### src/rtl/st2bus_pack.sv
// -----------------------------------------------------------------------------
// st2bus_pack
//
// Packs the turbo decoder array's single Avalon-ST beat stream, packet by
// packet, into BUS_DATA-bit words for return to the host bus. Each word carries
// a last flag, a valid-beat count and an error flag (set when a packet is cut
// short by a new start-of-packet). A 2-entry FIFO sits between the packer and
// the host so that host back-pressure only stalls the stream once both entries
// are occupied.
//
// Optional feature (macro ST2BUS_SEQ_EN): adds output bus_seq, a 16-bit packet
// sequence number carried by every word of a packet. It advances each time a
// last=1 word is pushed, including the words of aborted packets.
//
// Ports:
//   clk         clock
//   rst_n       synchronous reset, active low
//   st_data     input beat (ST bits)
//   st_valid    beat valid
//   st_sop      first beat of packet
//   st_eop      last beat of packet
//   st_ready    packer accepts a beat this cycle
//   bus_data    packed word, beat k in bits [k*ST +: ST], unfilled slots zero
//   bus_valid   word valid
//   bus_last    word is the final word of its packet
//   bus_bcnt    number of valid beats in the word
//   bus_err     packet was closed abnormally
//   bus_ready   host accepts the word
//   drop_pulse  one-cycle pulse when a stray beat outside a packet is discarded
//   bus_seq     packet sequence number (only with ST2BUS_SEQ_EN)
// -----------------------------------------------------------------------------
module st2bus_pack #(
  parameter  int ST       = 8,
  parameter  int BUS_DATA = 512,
  localparam int NBEAT    = BUS_DATA / ST,
  localparam int CW       = $clog2(NBEAT + 1)
) (
  input  logic                clk,
  input  logic                rst_n,
  input  logic [ST-1:0]       st_data,
  input  logic                st_valid,
  input  logic                st_sop,
  input  logic                st_eop,
  output logic                st_ready,
  output logic [BUS_DATA-1:0] bus_data,
  output logic                bus_valid,
  output logic                bus_last,
  output logic [CW-1:0]       bus_bcnt,
  output logic                bus_err,
  input  logic                bus_ready,
  output logic                drop_pulse
`ifdef ST2BUS_SEQ_EN
  ,
  output logic [15:0]         bus_seq
`endif
);

  // S_PEND: an abort cycle whose restarting beat was also an eop. The abort
  // word took this cycle's FIFO slot, so the 1-beat packet held in the
  // accumulator is pushed on the following cycle with the stream stalled.
  typedef enum logic [1:0] {
    S_IDLE,
    S_PKT,
    S_PEND
  } state_t;

  typedef struct packed {
    logic [BUS_DATA-1:0] data;
    logic [CW-1:0]       bcnt;
    logic                last;
    logic                err;
`ifdef ST2BUS_SEQ_EN
    logic [15:0]         seq;
`endif
  } word_t;

  state_t              state_q, state_d;
  logic [BUS_DATA-1:0] acc_q, acc_d;
  logic [BUS_DATA-1:0] acc_ins;
  logic [BUS_DATA-1:0] beat_word;
  logic [CW-1:0]       cnt_q, cnt_d;
  logic                drop_q, drop_d;

  logic                push;
  word_t               push_word;

  word_t               fifo_mem [2];
  logic                wr_ptr, rd_ptr;
  logic [1:0]          fifo_cnt;
  logic                fifo_full;
  word_t               head;
  logic                accept;
  logic                pop;

`ifdef ST2BUS_SEQ_EN
  logic [15:0]         seq_q;
`endif

  // ---------------------------------------------------------------------------
  // Handshakes. Everything below is decoded from registered state, so the
  // ready never depends combinationally on st_valid. Outputs are forced to
  // their idle values while rst_n is low.
  // ---------------------------------------------------------------------------
  assign fifo_full = (fifo_cnt == 2'd2);
  assign st_ready  = rst_n && !fifo_full && (state_q != S_PEND);
  assign accept    = st_valid && st_ready;

  assign head      = fifo_mem[rd_ptr];
  assign bus_valid = rst_n && (fifo_cnt != 2'd0);
  assign pop       = bus_valid && bus_ready;

  assign bus_data  = bus_valid ? head.data : '0;
  assign bus_bcnt  = bus_valid ? head.bcnt : '0;
  assign bus_last  = bus_valid && head.last;
  assign bus_err   = bus_valid && head.err;
  assign drop_pulse = rst_n && drop_q;

`ifdef ST2BUS_SEQ_EN
  assign bus_seq   = bus_valid ? head.seq : '0;
`endif

  // A beat on its own in slot 0, used whenever a fresh packet starts.
  assign beat_word = BUS_DATA'(st_data);

  // Accumulator with the incoming beat merged at slot cnt_q. Slots above
  // cnt_q are already zero because the accumulator is cleared on every push.
  always_comb begin
    acc_ins = acc_q;
    for (int k = 0; k < NBEAT; k++) begin
      if (int'(cnt_q) == k) acc_ins[k*ST +: ST] = st_data;
    end
  end

  // ---------------------------------------------------------------------------
  // Packing state machine: next state, accumulator and FIFO push.
  // ---------------------------------------------------------------------------
  // NOTE: every signal written here gets a default first; a path that left one
  // unassigned would infer a latch.
  always_comb begin
    state_d   = state_q;
    acc_d     = acc_q;
    cnt_d     = cnt_q;
    drop_d    = 1'b0;
    push      = 1'b0;
    push_word = '0;

    unique case (state_q)
      S_IDLE: begin
        if (accept) begin
          if (!st_sop) begin
            // Stray beat outside any packet: discard and flag it.
            drop_d = 1'b1;
          end else if (st_eop) begin
            push           = 1'b1;
            push_word.data = beat_word;
            push_word.bcnt = CW'(1);
            push_word.last = 1'b1;
          end else begin
            acc_d   = beat_word;
            cnt_d   = CW'(1);
            state_d = S_PKT;
          end
        end
      end

      S_PKT: begin
        if (accept) begin
          if (st_sop) begin
            // Abort: close the open word as an error word (possibly empty if
            // the previous word was just emitted) and restart from slot 0.
            push           = 1'b1;
            push_word.data = acc_q;
            push_word.bcnt = cnt_q;
            push_word.last = 1'b1;
            push_word.err  = 1'b1;
            acc_d          = beat_word;
            cnt_d          = CW'(1);
            state_d        = st_eop ? S_PEND : S_PKT;
          end else if (st_eop) begin
            push           = 1'b1;
            push_word.data = acc_ins;
            push_word.bcnt = cnt_q + CW'(1);
            push_word.last = 1'b1;
            acc_d          = '0;
            cnt_d          = '0;
            state_d        = S_IDLE;
          end else if (cnt_q == CW'(NBEAT - 1)) begin
            push           = 1'b1;
            push_word.data = acc_ins;
            push_word.bcnt = CW'(NBEAT);
            acc_d          = '0;
            cnt_d          = '0;
          end else begin
            acc_d = acc_ins;
            cnt_d = cnt_q + CW'(1);
          end
        end
      end

      S_PEND: begin
        // The held 1-beat packet waits for a free FIFO entry.
        if (!fifo_full) begin
          push           = 1'b1;
          push_word.data = acc_q;
          push_word.bcnt = cnt_q;
          push_word.last = 1'b1;
          acc_d          = '0;
          cnt_d          = '0;
          state_d        = S_IDLE;
        end
      end

      default: begin
        state_d = S_IDLE;
      end
    endcase

`ifdef ST2BUS_SEQ_EN
    push_word.seq = seq_q;
`endif
  end

  // NOTE: sequential state uses non-blocking assignments so every register
  // samples the pre-edge values, independent of block ordering.
  always_ff @(posedge clk) begin
    if (!rst_n) begin
      state_q <= S_IDLE;
      acc_q   <= '0;
      cnt_q   <= '0;
      drop_q  <= 1'b0;
    end else begin
      state_q <= state_d;
      acc_q   <= acc_d;
      cnt_q   <= cnt_d;
      drop_q  <= drop_d;
    end
  end

`ifdef ST2BUS_SEQ_EN
  // Sequence number of the packet currently being packed.
  always_ff @(posedge clk) begin
    if (!rst_n) begin
      seq_q <= '0;
    end else if (push && push_word.last) begin
      seq_q <= seq_q + 16'd1;
    end
  end
`endif

  // ---------------------------------------------------------------------------
  // 2-entry output FIFO. The packer never pushes into a full FIFO because
  // st_ready and the S_PEND push are both gated by fifo_full.
  // ---------------------------------------------------------------------------
  always_ff @(posedge clk) begin
    if (!rst_n) begin
      wr_ptr   <= 1'b0;
      rd_ptr   <= 1'b0;
      fifo_cnt <= 2'd0;
    end else begin
      if (push) wr_ptr <= ~wr_ptr;
      if (pop)  rd_ptr <= ~rd_ptr;
      unique case ({push, pop})
        2'b10:   fifo_cnt <= fifo_cnt + 2'd1;
        2'b01:   fifo_cnt <= fifo_cnt - 2'd1;
        default: fifo_cnt <= fifo_cnt;
      endcase
    end
  end

  // NOTE: the storage array is deliberately not reset; an entry is only
  // observable once fifo_cnt covers it, and fifo_cnt is reset.
  always_ff @(posedge clk) begin
    if (push) fifo_mem[wr_ptr] <= push_word;
  end

endmodule

### config.mk
export PLATFORM = asap7
export DESIGN_NAME = st2bus_pack
export DESIGN_NICKNAME = d
export VERILOG_FILES = /design/src/rtl/st2bus_pack.sv
export SDC_FILE = /design/constraint.sdc
export NUM_CORES = 2
export LEC_CHECK = 0
export BUFFER_PORTS_ARGS = -buffer_cell BUFx2_ASAP7_75t_R
export CORE_MARGIN = 1.5
export CORE_UTILIZATION = 35
export CORNER = BC
export CTS_CLUSTER_DIAMETER = 5
export DETAILED_ROUTE_END_ITERATION = 16
export PLACE_DENSITY_LB_ADDON = 0.1
export SKIP_LAST_GASP = 1
export SLEW_MARGIN = 20
export SYNTH_ARGS = -nofsm -noshare
export SYNTH_HDL_FRONTEND = slang
export SYNTH_SLANG_ARGS = --single-unit
### constraint.sdc
# times in ps, capacitances in fF
create_clock -name clk -period 760 [get_ports clk]
set_clock_uncertainty 5 [all_clocks]
set_input_delay 114 -clock clk [delete_from_list [all_inputs] [get_ports clk]]
set_output_delay 114 -clock clk [all_outputs]
set_load 1 [all_outputs]
## Word level (Yosys, flattened, before mapping)

Memories as Yosys holds them, arrays and structs flattened. A register that Yosys moved wholly into a read port is not among the register bits.
Index checks and enable logic that the tools add are counted.

- Output and inout port bits: 524
- RAM bits: 1042
- Memories: 1
- Register bits: 526
- Word-level logic and storage cells: 225

Memories:

| name | words | bits a word | rd ports | clocked after memory_dff | wr ports | line | text |
|---|---|---|---|---|---|---|---|
| fifo_mem | 2 | 521 | 1 | 1 | 1 | 87 | `word_t fifo_mem [2];` |

- Eq/ne operators: 76
- Reductions and logical operators: 17
- Mux-type cells: 119
- Bitwise operators: 2
- Add/sub/neg operators: 3

Operators by type and width:

| cell | number |
|---|---|
| 512-bit two-way mux | 9 |
| 520-bit one-hot mux with 3 select lines | 1 |
| 512-bit one-hot mux with 3 select lines | 1 |
| 520-bit two-way mux | 2 |
| 519-bit two-way mux | 2 |
| 521-bit two-way mux | 1 |
| 8-bit two-way mux | 64 |
| 7-bit equality test (second input constant) | 32 |
| 7-bit by 6-bit equality test with 1-bit output (second input constant) | 17 |
| 7-bit two-way mux | 9 |
| 7-bit by 5-bit equality test with 1-bit output (second input constant) | 8 |
| 16-bit two-way mux | 3 |
| 7-bit by 4-bit equality test with 1-bit output (second input constant) | 4 |
| 7-bit one-hot mux with 3 select lines | 1 |
| 2-bit two-way mux | 8 |
| 1-bit two-way mux | 15 |
| 7-bit by 3-bit equality test with 1-bit output (second input constant) | 2 |
| 2-bit != test (second input constant) | 6 |
| 6-bit AND reduction | 2 |
| 1-bit logical AND | 8 |
| 7-bit by 1-bit adder with 7-bit output (second input constant) | 1 |
| 7-bit by 2-bit equality test with 1-bit output (second input constant) | 1 |
| 7-bit zero test | 1 |
| 2-bit equality test (second input constant) | 3 |
| 13 further kinds | 16 |

## Logic depth before layout (Yosys ltp)

- Depth in word-level cells: 9
- Mapped depth: 11
- Mapped depth without buffers: 6

## Least setup slack after synthesis

Ideal clock, no wire load.

- Path kind: input to register
- From: input st_eop
- To: register acc_q[166]
- Data arrival time: 328.4 ps
- Stages: 11
- Setup slack: 411.4 ps
- Setup time: 15.2 ps
- Path through: BUFx2 -> INVx1 -> AOI21x1 -> OR3x1 -> BUFx3 -> BUFx2 -> OR2x2 -> BUFx3 -> BUFx2 -> NAND2x1 -> OA211x2

- Word-level cells in the longest chain between the ends: 4
- Elaborated cells on any way between the ends: 6

Ends and longest elaborated chain:

| what | line | text |
|---|---|---|
| start: declaration | 43 | `input logic st_eop,` |
| 512-bit two-way mux | 179 | `end else if (st_eop) begin` |
| 512-bit two-way mux | 168 | `if (st_sop) begin` |
| 512-bit two-way mux | 167 | `if (accept) begin` |
| 512-bit one-hot mux with 3 select lines | 147 | `unique case (state_q)` |
| end signal: assignment | 228 | `acc_q <= '0;` |
| end signal: assignment | 233 | `acc_q <= acc_d;` |
| end: declaration | 78 | `logic [BUS_DATA-1:0] acc_q, acc_d;` |

Several ways; a longest one is shown, not always the timed one. The select of a mux whose other input is x is not followed.
A chain may end at the register's enable or synchronous reset.

## Worst setup path in the final report

- From: register fifo_cnt[1]
- To: output bus_data[84]

- Word-level cells in the longest chain between the ends: 3

Ends and longest elaborated chain:

| what | line | text |
|---|---|---|
| start: declaration | 89 | `logic [1:0] fifo_cnt;` |
| start signal: assignment | 263 | `2'b10: fifo_cnt <= fifo_cnt + 2'd1;` |
| start signal: assignment | 264 | `2'b01: fifo_cnt <= fifo_cnt - 2'd1;` |
| start signal: assignment | 265 | `default: fifo_cnt <= fifo_cnt;` |
| 2-bit nonzero test | 109 | `assign bus_valid = rst_n && (fifo_cnt != 2'd0);` |
| 1-bit logical AND | 109 |  |
| 512-bit two-way mux | 112 | `assign bus_data = bus_valid ? head.data : '0;` |
| end: declaration | 45 | `output logic [BUS_DATA-1:0] bus_data,` |

No other way between the ends.

==> run_results.csv <==
group,metric,value,unit
synthesis,synth_ff_type,"DFFHQNx1",
power,vdd_drop_max,3430,µV
final_layout,drive_gt1_share,40.41,%
power,switchingPower,2905,µW
clocking,root_buffer,"BUFx16f",
power,internal_power,10290,µW
outcome,status,"finished, final reports clean",
final_layout,design_area,1240,µm²
final_layout,nFillCells,14390,
critical_path,critPathLaunchType,"register",
placement,io_buffers,537,
global_routing,globalRouteTotalUtil,11.95,%
floorplanning,core_area,3070,µm²
floorplanning,die-width,58.52,µm
timing,timing.hold.ws,30.73,ps
floorplanning,initial_utilization,35.14,%
min_path,hp-class,"reg -> reg",
timing,slew_headroom,11.82,%
timing,setup_viol,0,
placement,dpl_cell_area,1083,µm²
routing,wl_per_cell,4.008,µm
timing,slew_violations,0,
clocking,clk_path_buf_depth,4,
clocking,cts_setup_buffers,0,
clocking,htree_levels,5,
synthesis,ys_ff_latch,1569,
clocking,cts.repair.resized,0,
synthesis,yosysSeqAreaShare,42.42,%
routing,ant_nets,0,
timing,max_freq,1723,MHz
floorplanning,num_io_pins,538,
floorplanning,fp.dieH,58.52,µm
timing,period_minus_slack,580.4,ps
synthesis,ys_async_sr_fraction,0,%
run,drv_cap,0,
synthesis,syn-instance-count,7957,
routing,firstDrtPassIters,7,
global_routing,grt_max_degree,142,
timing,tightest_slew,282.2,ps
final_layout,final_cell_count_no_fill,8868,
critical_path,crit_type,"reg -> out",
critical_path,critPathRequiredTime,641,ps
clocking,clk_latency,100,ps
clocking,path_clk_slew,9,ps
power,power_frac_seq,34.4,%
synthesis,ys_warn_count,1,
global_routing,grt_pass1_vias,70390,
power,p_clk_share,57.5,%
clocking,cts_inserted_buffers,273,
synthesis,syn_area_per_cell,0.1356,µm²
critical_path,rr_startpoint,"cnt_q[0]",
power,share_comb_of_total_power,8.1,%
final_layout,antenna_cells,0,
routing,post-route-drc-count,0,
critical_path,critPathCaptureType,"primary output",
global_routing,grt_pass1_wl,49.10,mm
placement,dp.cells,8373,
timing,rsz0062_at_grt,"false",
routing,vias_per_cell,9.294,
clocking,cts.sinks,1569,
timing,hold_viol,0,
critical_path,critPathMaxFanout,118,
power,p_leak,0.8317,µW
power,p_per_area,10650,nW/µm²
routing,drtIter0Drc,1950,
routing,routed_wirelength,35.54,mm
placement,gp_congestion,0.5509,
floorplanning,rows,205,
synthesis,syn-cell-area,1079,µm²
timing,finalCritPeriodShare,76.37,%
synthesis,synth_cell_types,32,
critical_path,cp-startpoint,"fifo_cnt[1]",
routing,vias,82420,
power,finalPower,13200,µW
critical_path,crit_arrival,461,ps
power,switching_share,22.01,%
synthesis,synth_nets,7971,
floorplanning,dieArea,3424,µm²
global_routing,overflow,0,
clocking,cts_tree,"built",
placement,dpl.hpwl,20.14,mm
min_path,worstHoldStart,"fifo_mem[1][517]",
timing,setup_tns,0,ps
final_layout,synthToLayoutAreaGrowth,14.92,%
final_layout,layout.nets,8049,
clocking,cts-hold-fix-buffers,0,
==> power groups by stage <==
stage / Combinational (µW) / Clock (µW) / Sequential [µW]
after floorplan: 899 / 0 / 4570
after global routing: 1140 / 7760 / 4570
final: 1070 / 7590 / 4540
after global placement: 1060 / 0 / 4620
after CTS: 1080 / 7630 / 4540
after detailed placement: 1080 / 0 / 4620
==> final cells by class <==
cell class	count	area (µm²)	area share, %
repair buffers	657	53.90	4.348
clock inverters	93	12.54	1.011
inverters	561	24.65	1.989
flip-flops and latches	1569	457.6	36.91
well taps	617	17.99	1.451
clock buffers	398	143.0	11.54
multi-input cells	4973	530.0	42.75
==> final timing paths <==
| path | end | slack, ps | cells after the start |
|---|---|---|---|
| hold / removal | fifo_mem[1][517] | 31 | 1 |
| setup reg to reg | fifo_mem[0][120] | 273 | 7 |
| hold reg to reg | fifo_mem[1][517] | 31 | 1 |
| setup / recovery | bus_data[84] | 180 | 5 |
==> cell usage in the layout (no fill, tap or decap), types with 3 or more instances in the layout <==
cell and instances:
AND2x2 30, AND3x1 21, AND4x1 12, AO21x1 14, AO221x1 17, AO32x1 11, AOI21x1 1080, AOI22x1 11
BUFx12 43, BUFx16f 39, BUFx2 563, BUFx24 268, BUFx3 65, BUFx4f 28, BUFx6f 49, CKINVDCx12 4
CKINVDCx16 3, CKINVDCx5p33 4, DFFHQNx1 1568, INVx1 553, INVx2 8, INVx3 38, INVx5 20, INVx6 10
INVx8 12, NAND2x1 1103, NOR2x1 14, OA211x2 2023, OA21x2 34, OA22x2 3, OAI21x1 3, OR2x2 70
OR3x1 501, OR4x1 3, XNOR2x2 8
==> sequential cells by signal (all words and copies together), names as in the netlist, named ones only <==
register  flops
rd_ptr        1
drop_q        1
fifo_mem   1042
state_q       2
acc_q       512
fifo_cnt      2
cnt_q         7
wr_ptr        1
==> metal layers <==
metal  wire length [µm]  GRT usage, %  share of wire [%]
M2                14670         28.95                 41
M3                16900         23.99                 48
M4                 3258         3.537                9.2
M5                  714         1.606                2.0
M6                    0             0                  0
M7                    0             0                  0
==> cells in the mapped netlist (3+ instances only) <==
| cell | number | share of area [%] |
|---|---|---|
| OR4x1 | 5 | 0.047 |
| INVx1 | 561 | 2.3 |
| AO32x1 | 12 | 0.13 |
| BUFx12f | 4 | 0.097 |
| BUFx2 | 745 | 5.0 |
| OA211x2 | 2023 | 22 |
| OR3x1 | 502 | 4.1 |
| OA21x2 | 34 | 0.32 |
| BUFx4f | 6 | 0.065 |
| BUFx6f | 34 | 0.46 |
| AO21x1 | 14 | 0.11 |
| AND4x1 | 14 | 0.13 |
| OR2x2 | 70 | 0.57 |
| XNOR2x2 | 8 | 0.12 |
| OA22x2 | 3 | 0.041 |
| AND3x1 | 21 | 0.17 |
| NAND2x1 | 1103 | 8.9 |
| AO221x1 | 17 | 0.23 |
| BUFx3 | 65 | 0.53 |
| DFFHQNx1 | 1569 | 42 |
| AOI21x1 | 1080 | 12 |
| NOR2x1 | 14 | 0.11 |
| AND2x2 | 30 | 0.24 |
| OAI21x1 | 3 | 0.032 |
| AOI22x1 | 11 | 0.15 |
==> cell families after synthesis <==
logic type / share of synthesized area [%]
AOI/OAI and AO/OA: 34.68
buffers and inverters: 8.459
xor gates and xnor gates: 0.1189
DFF: 42.42
and+or+nand+nor: 14.33
==> through the flow <==
stage | setup WS (ps) | util [%]
after CTS | 200.1 | 40.34
after detailed placement | 238.4 | 35.28
after global placement | 230.3 | 35.25
final | 179.6 | 40.38
after floorplan | 411.4 | -
after global routing | 181.6 | 40.38
==> critical path, stage by stage, from the launching register on <==
cell      delay, ps
DFFHQNx1         50
INVx1            29
OA21x2           66
BUFx6f           42
OA211x2          73
BUFx2            16
Note: power is estimated with default switching activity, not from simulation.
